===== config.mk =====
export PLATFORM = asap7
export DESIGN_NAME = semaforo_monitor
export DESIGN_NICKNAME = d
export VERILOG_FILES = /design/src/rtl/semaforo_monitor.sv
export SDC_FILE = /design/constraint.sdc
export NUM_CORES = 1
export LEC_CHECK = 0
export ABC_AREA = 1
export BUFFER_PORTS_ARGS = -buffer_cell BUFx2_ASAP7_75t_R
export CAP_MARGIN = 40
export CORE_UTILIZATION = 62
export CORNER = TC
export DETAILED_ROUTE_END_ITERATION = 12
export GPL_TIMING_DRIVEN = 0
export PLACE_DENSITY_LB_ADDON = 0.12
export SYNTH_ARGS = -nofsm -noshare
export SYNTH_HDL_FRONTEND = slang
export SYNTH_SLANG_ARGS = --single-unit

===== constraint.sdc =====
# times in ps, capacitances in fF
create_clock -name clk_50MHz -period 521 [get_ports clk_50MHz]
set_input_delay 26.05 -clock clk_50MHz [delete_from_list [all_inputs] [get_ports clk_50MHz]]
set_output_delay 26.05 -clock clk_50MHz [all_outputs]
set_load 2 [all_outputs]

===== src/rtl/semaforo_monitor.sv =====
// rtl/semaforo_monitor.sv - passive checker for traffic-light lamp outputs
//
// Ports:
//   clk_50MHz  system clock
//   rst        synchronous reset, active-high
//   tick_1s    one-clock enable pulse per second
//   rojo, amarillo, verde  lamp inputs (already synchronous)
//   clr_err    clears sticky error flags (a same-clock set wins)
//   fase       decoded phase: 0 none/invalid, 1 rojo, 2 verde, 3 amarillo
//   dur_s      ticks elapsed in current phase (saturating)
//   phase_done one-clock pulse when a phase ends
//   last_dur   length of the phase that just ended
//   err_combo, err_seq, err_time  sticky error flags
//   ciclos     count of legal AMARILLO->ROJO transitions (wraps)
module semaforo_monitor #(
   parameter int T_ROJO     = 5,
   parameter int T_VERDE    = 4,
   parameter int T_AMARILLO = 2,
   parameter int TOL        = 0,
   parameter int CNT_W      = 8
) (
   input  logic             clk_50MHz,
   input  logic             rst,
   input  logic             tick_1s,
   input  logic             rojo,
   input  logic             amarillo,
   input  logic             verde,
   input  logic             clr_err,
   output logic [1:0]       fase,
   output logic [CNT_W-1:0] dur_s,
   output logic             phase_done,
   output logic [CNT_W-1:0] last_dur,
   output logic             err_combo,
   output logic             err_seq,
   output logic             err_time,
   output logic [15:0]      ciclos
);

   typedef enum logic [2:0] {
      S_IDLE, S_ROJO, S_VERDE, S_AMARILLO, S_FALLO
   } state_t;

   state_t           state_q, state_d;
   state_t           obs, succ;
   logic [1:0]       n_lit;
   logic             multi, dark;
   logic [CNT_W-1:0] dur_q, dur_d, last_q, last_d, nom;
   logic [CNT_W:0]   abs_diff;
   logic             done_d;
   logic             checked_q, checked_d;
   logic             set_combo, set_seq, set_time;
   logic [15:0]      ciclos_q, ciclos_d;
   logic [1:0]       fase_d;

   assign n_lit = {1'b0, rojo} + {1'b0, amarillo} + {1'b0, verde};
   assign multi = (n_lit >= 2'd2);
   assign dark  = (n_lit == 2'd0);

   // Observed phase; only meaningful when exactly one lamp is lit.
   always_comb begin
      obs = S_AMARILLO;
      if (rojo)
         obs = S_ROJO;
      else if (verde)
         obs = S_VERDE;
   end

   // Legal successor and nominal length of the current phase.
   always_comb begin
      succ = S_IDLE;
      nom  = '0;
      case (state_q)
         S_ROJO:     begin succ = S_VERDE;    nom = CNT_W'(T_ROJO);     end
         S_VERDE:    begin succ = S_AMARILLO; nom = CNT_W'(T_VERDE);    end
         S_AMARILLO: begin succ = S_ROJO;     nom = CNT_W'(T_AMARILLO); end
         default:    begin succ = S_IDLE;     nom = '0;                 end
      endcase
   end

   assign abs_diff = (dur_q >= nom) ? {1'b0, dur_q - nom} : {1'b0, nom - dur_q};

   always_comb begin
      state_d   = state_q;
      dur_d     = dur_q;
      last_d    = last_q;
      done_d    = 1'b0;
      checked_d = checked_q;
      set_combo = 1'b0;
      set_seq   = 1'b0;
      set_time  = 1'b0;
      ciclos_d  = ciclos_q;

      if (multi) begin
         set_combo = 1'b1;
         state_d   = S_FALLO;
         dur_d     = '0;
         checked_d = 1'b0;
      end else if (dark) begin
         state_d   = S_IDLE;
         dur_d     = '0;
         checked_d = 1'b0;
      end else begin
         case (state_q)
            S_ROJO, S_VERDE, S_AMARILLO: begin
               if (obs == state_q) begin
                  if (tick_1s && (dur_q != {CNT_W{1'b1}}))
                     dur_d = dur_q + CNT_W'(1);
               end else begin
                  // Phase change: a tick in this cycle is deliberately dropped.
                  done_d  = 1'b1;
                  last_d  = dur_q;
                  dur_d   = '0;
                  state_d = obs;
                  if (checked_q && (abs_diff > (CNT_W+1)'(TOL)))
                     set_time = 1'b1;
                  if (obs == succ) begin
                     checked_d = 1'b1;
                     if (state_q == S_AMARILLO)
                        ciclos_d = ciclos_q + 16'd1;
                  end else begin
                     set_seq   = 1'b1;
                     checked_d = 1'b0;
                  end
               end
            end
            default: begin
               // From IDLE or FALLO the first phase is partial: never checked.
               state_d   = obs;
               dur_d     = '0;
               checked_d = 1'b0;
            end
         endcase
      end

      case (state_d)
         S_ROJO:     fase_d = 2'd1;
         S_VERDE:    fase_d = 2'd2;
         S_AMARILLO: fase_d = 2'd3;
         default:    fase_d = 2'd0;
      endcase
   end

   always_ff @(posedge clk_50MHz) begin
      if (rst) begin
         state_q    <= S_IDLE;
         dur_q      <= '0;
         last_q     <= '0;
         phase_done <= 1'b0;
         checked_q  <= 1'b0;
         err_combo  <= 1'b0;
         err_seq    <= 1'b0;
         err_time   <= 1'b0;
         ciclos_q   <= '0;
         fase       <= 2'd0;
      end else begin
         state_q    <= state_d;
         dur_q      <= dur_d;
         last_q     <= last_d;
         phase_done <= done_d;
         checked_q  <= checked_d;
         err_combo  <= set_combo | (err_combo & ~clr_err);
         err_seq    <= set_seq   | (err_seq   & ~clr_err);
         err_time   <= set_time  | (err_time  & ~clr_err);
         ciclos_q   <= ciclos_d;
         fase       <= fase_d;
      end
   end

   assign dur_s    = dur_q;
   assign last_dur = last_q;
   assign ciclos   = ciclos_q;

endmodule


===== asap7_excerpts/config.mk =====
# Some lines of asap7/config.mk
# A value set with ?= is a default, which the design's own settings replace.
export DONT_USE_CELLS          = *x1p*_ASAP7* *xp*_ASAP7*
export DONT_USE_CELLS          += SDF* ICG*
export MIN_ROUTING_LAYER       ?= M2
export MIN_CLK_ROUTING_LAYER   ?= M4
export MAX_ROUTING_LAYER       ?= M7

===== asap7_excerpts/tech.lef =====
# Some lines of asap7/lef/asap7_tech_1x_201209.lef
LAYER M1
  TYPE ROUTING ;
  DIRECTION VERTICAL ;
  PITCH 0.036 ;
  WIDTH 0.018 ;
END M1
LAYER M2
  TYPE ROUTING ;
  DIRECTION HORIZONTAL ;
  WIDTH 0.018 ;
  PITCH 0.045 0.036 ;
END M2
LAYER M3
  TYPE ROUTING ;
  DIRECTION VERTICAL ;
  PITCH 0.036 ;
  WIDTH 0.018 ;
END M3
LAYER M4
  TYPE ROUTING ;
  DIRECTION HORIZONTAL ;
  PITCH 0.048 ;
  WIDTH 0.024 ;
END M4
LAYER M5
  TYPE ROUTING ;
  DIRECTION VERTICAL ;
  PITCH 0.048 ;
  WIDTH 0.024 ;
END M5
LAYER M6
  TYPE ROUTING ;
  DIRECTION HORIZONTAL ;
  PITCH 0.064 ;
  WIDTH 0.032 ;
END M6
LAYER M7
  TYPE ROUTING ;
  DIRECTION VERTICAL ;
  PITCH 0.064 ;
  WIDTH 0.032 ;
  TYPE ROUTING ;
  DIRECTION VERTICAL ;
END M7
# Some lines of asap7/lef/asap7sc7p5t_28_R_1x_220121a.lef
SITE asap7sc7p5t
  CLASS CORE ;
  SIZE 0.054 BY 0.270 ;
END asap7sc7p5t

===== asap7_excerpts/setRC.tcl =====
# Some lines of asap7/setRC.tcl
# kohm/um and fF/um, for estimates until the routed wires are extracted.
set_layer_rc -layer M2 -resistance 4.62311E-02 -capacitance 1.84542E-01
set_layer_rc -layer M3 -resistance 3.63251E-02 -capacitance 1.53955E-01
set_layer_rc -layer M4 -resistance 2.03083E-02 -capacitance 1.89434E-01
set_layer_rc -layer M5 -resistance 1.93005E-02 -capacitance 1.71593E-01
set_layer_rc -layer M6 -resistance 1.18619E-02 -capacitance 1.76146E-01
set_layer_rc -layer M7 -resistance 1.25311E-02 -capacitance 1.47030E-01
set_wire_rc -signal -resistance 3.23151E-02 -capacitance 1.73323E-01
set_wire_rc -clock -resistance 5.13971E-02 -capacitance 1.44549E-01

===== asap7_excerpts/cells.lib =====
/* Excerpt of the cell library that the flow read, with its values unchanged. It holds, for a
   selection of cell families, the type with the most total area after synthesis (run 1). Some cells
   of the worst setup path after layout (run 1) are included. Some of that path's arcs have their
   delay table, with only the index points near the path's slews and loads. The other tables are
   samples, cut to their first index points. Units and nominal conditions, the same in each file,
   are given once. Other cells, attributes and tables are omitted. */
/* asap7/lib/NLDM/asap7sc7p5t_AO_RVT_TT_nldm_211120.lib.gz */
library (asap7sc7p5t_AO_RVT_TT_nldm_211120) {
  delay_model : table_lookup;
  capacitive_load_unit (1,ff);
  leakage_power_unit : "1pW";
  time_unit : "1ps";
  voltage_unit : "1V";
  input_threshold_pct_fall : 50;
  input_threshold_pct_rise : 50;
  nom_temperature : 25;
  nom_voltage : 0.7;
  output_threshold_pct_fall : 50;
  output_threshold_pct_rise : 50;
  slew_lower_threshold_pct_fall : 10;
  slew_lower_threshold_pct_rise : 10;
  slew_upper_threshold_pct_fall : 90;
  slew_upper_threshold_pct_rise : 90;
  operating_conditions (PVT_0P7V_25C) {
    process : 1;
    temperature : 25;
    voltage : 0.7;
  }
  cell (AOI21x1_ASAP7_75t_R) {
    area : 0.11664;
    leakage_power () {
      value : 126.959;
    }
    pin (Y) {
      direction : output;
      function : "(!A1 * !B) + (!A2 * !B)";
      max_capacitance : 23.04;
    }
    pin (A1) {
      direction : input;
      capacitance : 1.11252;
      rise_capacitance : 1.09883;
      fall_capacitance : 1.11252;
    }
    pin (A2) {
      direction : input;
      capacitance : 0.963289;
      rise_capacitance : 0.963289;
      fall_capacitance : 0.962465;
    }
    pin (B) {
      direction : input;
      capacitance : 1.13437;
      rise_capacitance : 1.13437;
      fall_capacitance : 1.1324;
    }
  }
}
/* asap7/lib/NLDM/asap7sc7p5t_INVBUF_RVT_TT_nldm_220122.lib.gz */
library (asap7sc7p5t_INVBUF_RVT_TT_nldm_211120) {
  lu_table_template (delay_template_7x7_x1) {
    variable_1 : input_net_transition;
    variable_2 : total_output_net_capacitance;
  }
  cell (BUFx12f_ASAP7_75t_R) {
    area : 0.26244;
    pin (Y) {
      direction : output;
      function : "A";
      max_capacitance : 368.64;
      timing () {
        related_pin : "A";
        timing_sense : positive_unate;
        timing_type : combinational;
        cell_fall (delay_template_7x7_x1) {
          index_1 ("40, 80, 160");
          index_2 ("11.52, 23.04");
          values ( \
            "30.0249, 34.0631", \
            "38.3931, 42.6129", \
            "49.8208, 54.4359" \
          );
        }
      }
    }
    pin (A) {
      direction : input;
      capacitance : 2.34288;
      rise_capacitance : 2.34288;
      fall_capacitance : 2.34141;
    }
  }
  cell (INVx1_ASAP7_75t_R) {
    area : 0.04374;
    leakage_power () {
      value : 51.1588;
    }
    pin (Y) {
      direction : output;
      function : "!A";
      max_capacitance : 46.08;
    }
    pin (A) {
      direction : input;
      capacitance : 0.619928;
      rise_capacitance : 0.619928;
      fall_capacitance : 0.619647;
    }
  }
  cell (INVx2_ASAP7_75t_R) {
    area : 0.05832;
    pin (Y) {
      direction : output;
      function : "!A";
      max_capacitance : 92.16;
      timing () {
        related_pin : "A";
        timing_sense : negative_unate;
        timing_type : combinational;
        cell_fall (delay_template_7x7_x1) {
          index_1 ("20, 40, 80, 160");
          index_2 ("1.44, 2.88, 5.76");
          values ( \
            "9.59509, 12.9774, 18.1067", \
            "12.5998, 17.2747, 24.2315", \
            "16.4394, 22.9061, 32.6405", \
            "21.1929, 30.1373, 43.4081" \
          );
        }
      }
    }
    pin (A) {
      direction : input;
      capacitance : 1.19281;
      rise_capacitance : 1.19281;
      fall_capacitance : 1.19161;
    }
  }
}
/* asap7/lib/NLDM/asap7sc7p5t_OA_RVT_TT_nldm_211120.lib.gz */
library (asap7sc7p5t_OA_RVT_TT_nldm_211120) {
  lu_table_template (delay_template_7x7_x1) {
    variable_1 : input_net_transition;
    variable_2 : total_output_net_capacitance;
  }
  cell (OA21x2_ASAP7_75t_R) {
    area : 0.10206;
    pin (Y) {
      direction : output;
      function : "(A1 * B) + (A2 * B)";
      max_capacitance : 92.16;
      timing () {
        related_pin : "A2";
        timing_sense : positive_unate;
        timing_type : combinational;
        cell_rise (delay_template_7x7_x1) {
          index_1 ("10, 20");
          index_2 ("1.44, 2.88");
          values ( \
            "21.9589, 25.6327", \
            "25.0815, 28.7889" \
          );
        }
      }
    }
    pin (A1) {
      direction : input;
      capacitance : 0.554684;
      rise_capacitance : 0.547145;
      fall_capacitance : 0.554684;
    }
    pin (A2) {
      direction : input;
      capacitance : 0.584891;
      rise_capacitance : 0.583924;
      fall_capacitance : 0.584891;
    }
    pin (B) {
      direction : input;
      capacitance : 0.572654;
      rise_capacitance : 0.572654;
      fall_capacitance : 0.565111;
    }
  }
}
/* asap7/lib/NLDM/asap7sc7p5t_SEQ_RVT_TT_nldm_220123.lib */
library (asap7sc7p5t_SEQ_RVT_TT_nldm_220123) {
  lu_table_template (delay_template_7x7) {
    variable_1 : input_net_transition;
    variable_2 : total_output_net_capacitance;
  }
  power_lut_template (passive_power_template_7x1) {
    variable_1 : input_transition_time;
  }
  cell (DFFHQNx1_ASAP7_75t_R) {
    area : 0.2916;
    leakage_power () {
      value : 229.737;
    }
    pin (QN) {
      direction : output;
      function : "IQN";
      max_capacitance : 46.08;
      timing () {
        related_pin : "CLK";
        timing_sense : non_unate;
        timing_type : rising_edge;
        cell_rise (delay_template_7x7) {
          index_1 ("20, 40");
          index_2 ("1.44, 2.88, 5.76");
          values ( \
            "56.7494, 64.6866, 77.9935", \
            "62.1524, 70.0953, 83.3979" \
          );
        }
      }
    }
    pin (CLK) {
      direction : input;
      capacitance : 0.474736;
      rise_capacitance : 0.474467;
      fall_capacitance : 0.474736;
      internal_power () {
        when : "(!D * !QN)";
        fall_power (passive_power_template_7x1) {
          index_1 ("5, 10, 20");
          values ( \
            "0.573837, 0.570405, 0.564506" \
          );
        }
      }
    }
    pin (D) {
      direction : input;
      capacitance : 0.558822;
      rise_capacitance : 0.558822;
      fall_capacitance : 0.555706;
    }
    ff (IQN,IQNN) {
      clocked_on : "CLK";
      next_state : "!D";
    }
  }
}
/* asap7/lib/NLDM/asap7sc7p5t_SIMPLE_RVT_TT_nldm_211120.lib.gz */
library (asap7sc7p5t_SIMPLE_RVT_TT_nldm_211120) {
  lu_table_template (delay_template_7x7_x1) {
    variable_1 : input_net_transition;
    variable_2 : total_output_net_capacitance;
  }
  cell (NAND2x1_ASAP7_75t_R) {
    area : 0.08748;
    leakage_power () {
      value : 91.2355;
    }
    pin (Y) {
      direction : output;
      function : "(!A) + (!B)";
      max_capacitance : 46.08;
    }
    pin (A) {
      direction : input;
      capacitance : 0.990183;
      rise_capacitance : 0.990183;
      fall_capacitance : 0.953971;
    }
    pin (B) {
      direction : input;
      capacitance : 0.990331;
      rise_capacitance : 0.988843;
      fall_capacitance : 0.990331;
    }
  }
  cell (NOR2x2_ASAP7_75t_R) {
    area : 0.1458;
    pin (Y) {
      direction : output;
      function : "(!A * !B)";
      max_capacitance : 92.16;
      timing () {
        related_pin : "B";
        timing_sense : negative_unate;
        timing_type : combinational;
        cell_rise (delay_template_7x7_x1) {
          index_1 ("10, 20, 40");
          index_2 ("1.44, 2.88");
          values ( \
            "9.89096, 12.8734", \
            "12.4282, 16.01", \
            "15.8227, 20.4957" \
          );
        }
        cell_fall (delay_template_7x7_x1) {
          index_1 ("40, 80");
          index_2 ("5.76, 11.52, 23.04");
          values ( \
            "26.3428, 36.6075, 55.2911", \
            "35.2838, 48.8873, 69.9344" \
          );
        }
      }
    }
    pin (A) {
      direction : input;
      capacitance : 1.93079;
      rise_capacitance : 1.86264;
      fall_capacitance : 1.93079;
    }
    pin (B) {
      direction : input;
      capacitance : 2.05083;
      rise_capacitance : 2.05083;
      fall_capacitance : 2.04352;
    }
  }
  cell (NOR3x1_ASAP7_75t_R) {
    area : 0.16038;
    pin (Y) {
      direction : output;
      function : "(!A * !B * !C)";
      max_capacitance : 46.08;
      timing () {
        related_pin : "A";
        timing_sense : negative_unate;
        timing_type : combinational;
        cell_fall (delay_template_7x7_x1) {
          index_1 ("20, 40, 80");
          index_2 ("0.72, 1.44");
          values ( \
            "13.0715, 16.1143", \
            "17.0193, 21.0426", \
            "22.5826, 27.9896" \
          );
        }
      }
    }
    pin (A) {
      direction : input;
      capacitance : 1.31584;
      rise_capacitance : 1.31584;
      fall_capacitance : 1.31276;
    }
    pin (B) {
      direction : input;
      capacitance : 1.27821;
      rise_capacitance : 1.22697;
      fall_capacitance : 1.27821;
    }
    pin (C) {
      direction : input;
      capacitance : 1.2352;
      rise_capacitance : 1.17855;
      fall_capacitance : 1.2352;
    }
  }
}

## After elaboration in Yosys (flattened, before gate mapping)

Cells that the tools add are included.

- Register bits after elaboration: 42
- Input port bits: 7
- Word-level logic and storage cells: 70

- Add/sub/neg operators: 6
- Order comparisons: 3
- Equal/unequal tests: 9
- Multiplexer cells: 23
- Bitwise gates (word level): 11
- Reduce and logical (&&, ||, !) cells: 8

Operator list:

| cell | count |
|---|---|
| $add 16x1->16 const B | 1 |
| $sub 8x8->8 | 2 |
| $mux 1 | 14 |
| $eq 3x2->1 const B | 4 |
| $mux 3 | 4 |
| $pmux 2 s3 | 2 |
| $pmux 3 s3 | 1 |
| $add 8x1->8 const B | 1 |
| $ge 8x8->1 | 1 |
| $gt 8x1->1 const B | 1 |
| $mux 8 | 1 |
| $ne 8x8->1 const B | 1 |
| $eq 3x1->1 const B | 2 |
| $eq 3x3->1 | 2 |
| $reduce_and 6->1 | 1 |
| $not 1->1 | 5 |
| $reduce_or 5->1 | 1 |
| $reduce_and 4->1 | 1 |
| $reduce_or 4->1 | 1 |
| $and 1x1->1 | 3 |
| $or 1x1->1 | 3 |
| $reduce_or 3->1 | 1 |
| $add 1x1->2 | 1 |
| $add 2x1->2 | 1 |
| 4 further kinds | 5 |

## Depth between registers and ports, before layout

Gate-level depths: netlist (run 1).

- Depth in word-level cells: 12
- Mapped depth: 9

## Worst setup path before layout (run 1)

OpenSTA, ideal clock, no wires.

- Kind: flip-flop to flip-flop
- Start point: reg state_q[0]
- End point: reg ciclos_q[5] (netlist: ciclos[5])
- Setup time: 18.0 ps
- Arrival: 263.1 ps
- Data required time: 503.0 ps
- Setup slack: 239.9 ps
- Stages on the path, launching flop included: 9
- Period minus slack after synthesis: 281.1 ps
- Path through: DFFHQNx1 -> INVx2 -> OAI21x1 -> OA21x2 -> OAI21x1 -> NOR2x2 -> BUFx12f -> NOR2x2 -> OA21x2

- Word-level cells in the longest chain between the ends: 4

RTL lines:

| item | RTL line | text |
|---|---|---|
| from (decl) | 43 | `state_t state_q, state_d;` |
| from (signal assigned) | 156 | `state_q <= state_d;` |
| $eq 3x2->1 (tied with other cells) | 72, 103, 118 |  |
| $pmux 2 s3 | 72 | `case (state_q)` |
| $eq 3x3->1 | 116 | `if (obs == succ) begin` |
| $reduce_and 6->1 (no line) (*) | n/a |  |
| to (signal assigned) | 164 | `ciclos_q <= ciclos_d;` |
| to (decl) | 52 | `logic [15:0] ciclos_q, ciclos_d;` |

Every way passes the cells marked *; elsewhere a longest branch is shown, timed or not.
A chain may end at the register's enable or synchronous reset.

## Worst setup path in the final report (run 1)

Same ends and word-level chain as after synthesis.

## Cells and area after synthesis (run 1), for the excerpt's cell types

Cells by type:

| cell | count | area of all instances (um^2) |
|---|---|---|
| DFFHQNx1 | 42 | 12.247 |
| NAND2x1 | 40 | 3.499 |
| AOI21x1 | 29 | 3.383 |
| INVx1 | 51 | 2.231 |
| NOR3x1 | 7 | 1.123 |
| OA21x2 | 10 | 1.021 |
| NOR2x2 | 6 | 0.875 |
| BUFx12f | 1 | 0.262 |
| INVx2 | 3 | 0.175 |
| types not in the excerpt (20) | 108 | 11.751 |
| all cells | 297 | 36.567 |

## Cell delays on the worst setup path of the routed design (run 1)

Loads are pin plus wire capacitance. Wire resistance can move a delay away from a plain table lookup.

- Kind: flip-flop to flip-flop
- Clock arrival at the launching flip-flop: 54.2 ps

Arc by arc:

| cell | timing arc | transitions | wire delay to the input (ps) | input slew (ps) | load capacitance (fF) | arc delay (ps) | output arrival (ps) |
|---|---|---|---|---|---|---|---|
| DFFHQNx1 | CLK to QN | rise to rise | 0.0 | 36.9 | 4.18 | 75.0 | 129.3 |
| INVx2 | A to Y | rise to fall | 0.6 | 49.5 | 1.85 | 14.9 | 144.7 |
| OAI21x1 | A1 to Y | fall to rise | 0.1 | 17.2 | 5.18 | 31.4 | 176.3 |
| NOR3x1 | A to Y | rise to fall | 0.5 | 53.2 | 1.18 | 21.7 | 198.5 |
| OAI21x1 | A1 to Y | fall to rise | 0.1 | 24.8 | 6.96 | 40.4 | 239.0 |
| NOR2x2 | B to Y | rise to fall | 1.6 | 69.7 | 11.05 | 44.3 | 284.9 |
| BUFx12f | A to Y | fall to fall | 0.9 | 54.4 | 17.44 | 34.4 | 320.2 |
| NOR2x2 | B to Y | fall to rise | 2.1 | 19.6 | 0.64 | 10.4 | 332.6 |
| OA21x2 | A2 to Y | rise to rise | 0.0 | 14.4 | 0.59 | 21.1 | 353.8 |

- Arrival: 353.9 ps
- Data required time: 566.4 ps
- Setup slack: 212.5 ps

==> results of run 1 <==
## cell families after synthesis
| group | Yosys count | synth area share [%] |
|---|---|---|
| AO/OA/AOI/OAI | 63 | 19.4 |
| buffers and inverters | 63 | 8.97 |
| AND/OR/NAND/NOR | 112 | 30.7 |
| XOR/XNOR | 16 | 7.14 |
| adder cells (fa/ha/maj) | 1 | 0.359 |
| flip-flops | 42 | 33.5 |
## sequential cells by signal, summed over array words and instances (netlist names)
signal / count
checked_q: 1
ciclos: 16
dur_s: 8
err_combo: 1
err_seq: 1
err_time: 1
fase: 2
last_dur: 8
phase_done: 1
state_q: 3
## final cells by class
cell class	instances	area, um^2
multi-input cells	192	21.0
flip-flops and latches	42	12.2
clock buffers	6	0.481
inverters	57	2.65
well taps	56	1.63
clock inverters	1	0.0729
plain buffers	6	0.627
fillers	350	15.5
repair buffers	45	3.28
## final timing paths
check / slack (ps) / endpoint / cells past startpoint / from
max: 213 / ciclos[5]$_SDFFE_PP0P_ / 8 / state_q[0]$_SDFF_PP0_
min: 4 / ciclos[9]$_SDFFE_PP0P_ / 3 / rst
max reg2reg: 213 / ciclos[5]$_SDFFE_PP0P_ / 8 / state_q[0]$_SDFF_PP0_
min reg2reg: 53 / checked_q$_SDFFE_PP0N_ / 1 / checked_q$_SDFFE_PP0N_
## stage by stage
step	std cells	total power, uW	setup slack [ps]	utilization (%)	hold slack [ps]
6_report	405	158	213	73.0	4.24
5_1_grt	405	162	201	73.0	3.13
4_1_cts	405	159	216	73.0	3.47
3_5_place_dp	396	117	218	71.8	53.6
3_3_place_gp	396	117	218	71.8	53.3
2_1_floorplan	297	114	240	-	36.5
## layer usage
metal	track usage, %	up-vias	share of wire [%]
M1	-	1029	-
M2	15.8	1277	36
M3	18.1	94	52
M4	2.61	35	6.3
M5	3.19	0	5.3
M6	0	0	0
M7	0	-	0
## worst reg2reg max path, stage delays in order (launching register included)
cell,delay [ps]
DFFHQNx1,75
INVx2,15
OAI21x1,32
NOR3x1,22
OAI21x1,41
NOR2x2,46
BUFx12f,35
NOR2x2,12
OA21x2,21
## synthesized netlist by cell type, types with 6 or more instances
cell type and n:
XOR2x2 13, OAI21x1 18, AND2x2 10, INVx1 51
NOR2x1 21, OA21x2 10, NAND2x1 40, DFFHQNx1 42
NOR2x2 6, NOR3x1 7, AND3x1 13, AOI21x1 29
## power groups by stage
stage,logic (uW),registers [uW],clock network [uW]
2_1_floorplan,12.9,101,0
3_3_place_gp,15.9,101,0
3_5_place_dp,16.0,101,0
4_1_cts,16.3,96.7,45.9
5_1_grt,17.0,96.8,48.2
6_report,16.2,96.7,45.5
## placed cells by master, fill, tap and decap left out, types with 2 or more instances in the layout
master     n
AND5x1     2
AND3x1    13
OA21x2    10
BUFx2     55
NAND2x2    3
INVx4      2
AOI21x1   29
NAND2x1   40
INVx1     51
NOR3x1     7
XOR2x2    13
OAI21x1   18
AND2x2    10
DFFHQNx1  42
INVx2      3
AO21x1     5
OR3x1      3
XOR2x1     3
NAND3x1    2
NOR2x1    21
AND4x1     2
INVx3      2
NOR2x2     6
==> results.cfg, run 1 <==
[power_and_ir_drop]
power_density_nw_per_um2 = 3770
netSwitchingFraction_pct = 26.9
leakagePower_uw = 0.0385
comb_power_share_pct = 10.2
clock_power_share_pct = 28.7
p_int_uw = 116
switchingPower_uw = 42.6
ir_worst_vdd_mv = 0.966
seq_power_share_pct = 61.1

[sta]
drv_slew = 0
finClkSkew_ps = 5.55
fmax_mhz = 3240
setup_tns_ps = 0
relSlewSlack_pct = 71.7
min_period_over_period_pct = 59.2
rsz0062_at_grt = no
hold_viol = 0
max_slew.worst_pin.slew_ps = 90.6
fin_crit_ps = 308
setup_violations = 0

[critical_path]
crit_path_cell_trace = INVx2 > OAI21x1 > NOR3x1 > OAI21x1 > NOR2x2 > BUFx12f > NOR2x2 > OA21x2
cp-end-kind = register
critPathBufInv = 2
critPathMaxStageDelay_ps = 75
crit_required_ps = 566
arrival_ps = 354
critPathSlowestCell = DFFHQNx1
crit_fanout = 10
worstSetupStartpointType = register
crit_family = compound AO/OA/AOI/OAI gates
critPathKind = reg2reg

[global_route]
grt_start_max_net_pins = 13
track_usage_pct = 8.21
grt_pass1_wl_um = 982
grt_pass1_vias = 2431
gr-total-overflow = 0

[synthesis]
synthCells = 297
yosysWarningCount = 1
synth_area_leaders = DFFHQNx1, NAND2x1, AOI21x1
ys_seq_area_share_pct = 33.5
syn_nets = 304
synth-seq-cells = 42
ys_types = 29
syn_avg_cell_area_um2 = 0.123
yosys.area.top_type = DFFHQNx1
yosysTopAreaCellShare_pct = 33.5
netlist_area_um2 = 36.6
synth_ff_type = DFFHQNx1
async_reset_ff_share_pct = 0

[route]
routed_wl_um = 588
vias = 2435
drc = 0
dr.pass1.iters = 2
wire_per_inst_um = 1.45
wl_m4_um = 37
wl_m2_um = 212
avgViaCountPerCell = 6.01
first_iter_violations = 33
ant_nets = 0
wl_m3_um = 307

[outcome]
status = complete, no violations

[cells_and_area]
area_growth_syn_to_layout_pct = 15.0
drive_gt1_share_pct = 31.2
nNetsFinal = 356
final_area_um2 = 42.0
antenna_cells = 0

[clock_network]
clk_latency_ps = 55
htree_levels = 2
tritoncts = done
clockBufferDepth = 2
cts.sinks = 42
cts_resized = 0
cts_made_buffers = 5
clock-root-buffer = BUFx2
ctsHoldBuffers = 2
clk_pin_slew_ps = 40
cts_setup_buffers = 0

[floorplan]
die_h_um = 9.68
core_um2 = 57.6
num_rows = 28
io_pins = 45
design.die.area_um2 = 93.7
initial_core_util_pct = 63.5
fp.dieW_um = 9.68

[place]
globalplace.congestion = 0.540
port_buffers = 43
dp_hpwl_um = 475
place_area_um2 = 41.3

[job]
cap_viol_max_count = 0

[hold_path]
hp-class = in2reg
Power figures use the tool's default switching activity.
==> run 2, diff against run 1 <==
--- a/config.mk
+++ b/config.mk
@@ -8,7 +8,7 @@
 export ABC_AREA = 1
 export BUFFER_PORTS_ARGS = -buffer_cell BUFx2_ASAP7_75t_R
 export CAP_MARGIN = 40
-export CORE_UTILIZATION = 62
+export CORE_UTILIZATION = 52
 export CORNER = TC
 export DETAILED_ROUTE_END_ITERATION = 12
 export GPL_TIMING_DRIVEN = 0
==> constraint.sdc (replaced) <==
# times in ps, capacitances in fF
create_clock -name clk_50MHz -period 270 [get_ports clk_50MHz]
set_input_delay 13.5 -clock clk_50MHz [delete_from_list [all_inputs] [get_ports clk_50MHz]]
set_output_delay 13.5 -clock clk_50MHz [all_outputs]
set_load 2 [all_outputs]
==> results.cfg, run 2 (synthesized netlist as in run 1, its figures left out) <==
[sta]
fin_crit_ps = 281
finClkSkew_ps = 4.35
fmax_mhz = 3550
worst_slack_ps = -11.4
relSlewSlack_pct = 71.3
rsz0062_at_grt = yes
min_period_over_period_pct = 104
drv_slew = 0
hold_viol = 0
hold_slack_ps = 7.84
setup_tns_ps = -116
setup_violations = 16
max_slew.worst_pin.slew_ps = 91.9

[floorplan]
die_h_um = 10.4
core_um2 = 67.4
design.die.area_um2 = 108
num_rows = 30
io_pins = 45
fp.dieW_um = 10.4
initial_core_util_pct = 54.3

[place]
dp_hpwl_um = 482
globalplace.congestion = 0.532
place_area_um2 = 41.5
port_buffers = 43
dp_cells = 400

[cells_and_area]
layout_commonest_cell = BUFx2
area_growth_syn_to_layout_pct = 18.7
final_cell_mix = BUFx2, INVx1, DFFHQNx1
antenna_cells = 0
drive_gt1_share_pct = 34.3
largest_reg_flops = 16
final_area_um2 = 43.4
instances_no_fill = 422
nNetsFinal = 369

[outcome]
violations = setup timing
status = finished, violations left

[route]
wl_m4_um = 34
vias = 2507
first_iter_violations = 16
ant_nets = 0
drc = 0
routed_wl_um = 621
wl_m2_um = 239
top_layer = M5
dr.pass1.iters = 3
wl_m3_um = 320
wire_per_inst_um = 1.47
avgViaCountPerCell = 5.94

[job]
cap_viol_max_count = 0

[clock_network]
clk_latency_ps = 54
cts.sinks = 42
clockBufferDepth = 2
clk_pin_slew_ps = 37
cts_made_buffers = 5
htree_levels = 2
tritoncts = done
clock-root-buffer = BUFx2

[critical_path]
worstSetupStartpointType = register
crit_fanout = 8
critPathKind = reg2reg
arrival_ps = 324
crit_required_ps = 313
cp-end-kind = register

[power_and_ir_drop]
power_density_nw_per_um2 = 7050
ir_worst_vdd_mv = 1.94
leakagePower_uw = 0.0407
p_total_uw = 306

[global_route]
grt_pass1_wl_um = 1050
grt_start_max_net_pins = 12
gr-total-overflow = 0
grt_pass1_vias = 2446
track_usage_pct = 7.35

[hold_path]
hp-class = in2reg
[run 2: routing by layer]
metal | vias to the layer above | global-route usage [%]
M7 | - | 0
M6 | 0 | 0
M5 | 0 | 2.71
M4 | 37 | 2.12
M3 | 97 | 15.8
M2 | 1319 | 14.8
M1 | 1054 | -
[run 2: critical path, stage by stage, from the launching register on]
cell and delay, ps:
DFFHQNx1 77, INVx2 17, NAND2x1 22, XOR2x1 29, OAI21x1 24, NOR2x2 32, INVx4 23, NAND2x1 16
AND3x2 28
[run 2: per-stage QoR]
step,setup WS [ps],util (%)
after detailed placement,-33.0,61.5
after global placement,-34.2,61.5
after floorplan,-11.1,-
after CTS,-12.0,64.2
final,-11.4,64.4
after global routing,-22.6,64.4
[run 2: worst paths after layout]
| kind | from | end | slack (ps) | cells after the start |
|---|---|---|---|---|
| max reg2reg | state_q[1]$_SDFF_PP0_ | ciclos[0]$_SDFFE_PP0P_ | -11 | 8 |
| min reg2reg | checked_q$_SDFFE_PP0N_ | checked_q$_SDFFE_PP0N_ | 52 | 1 |
| min | amarillo | state_q[2]$_SDFF_PP0_ | 8 | 3 |
| max | state_q[1]$_SDFF_PP0_ | ciclos[0]$_SDFFE_PP0P_ | -11 | 8 |
[run 2: area by class of cell]
class / instances / area [um^2]
fill: 421 / 24.0
multi-input combinational: 192 / 21.1
sequential: 42 / 12.2
timing repair buffer: 58 / 4.51
inverter: 57 / 2.67
tap: 60 / 1.75
buffer: 6 / 0.627
clock buffer: 7 / 0.510
[run 2: power by group]
group | internal (uW) | switching, uW
Sequential | 185 | 2.04
Clock | 26.2 | 57.2
Combinational | 14.7 | 20.8
Total | 226 | 80.0
[run 2: repair_timing]
item                                    CTS  global route
setup buffers                             5             2
resized for setup                         2             0
pin swaps                                 4             1
hold buffers                              8             0
endpoints found under the hold margin    14             0
endpoints found under the setup margin   23            23
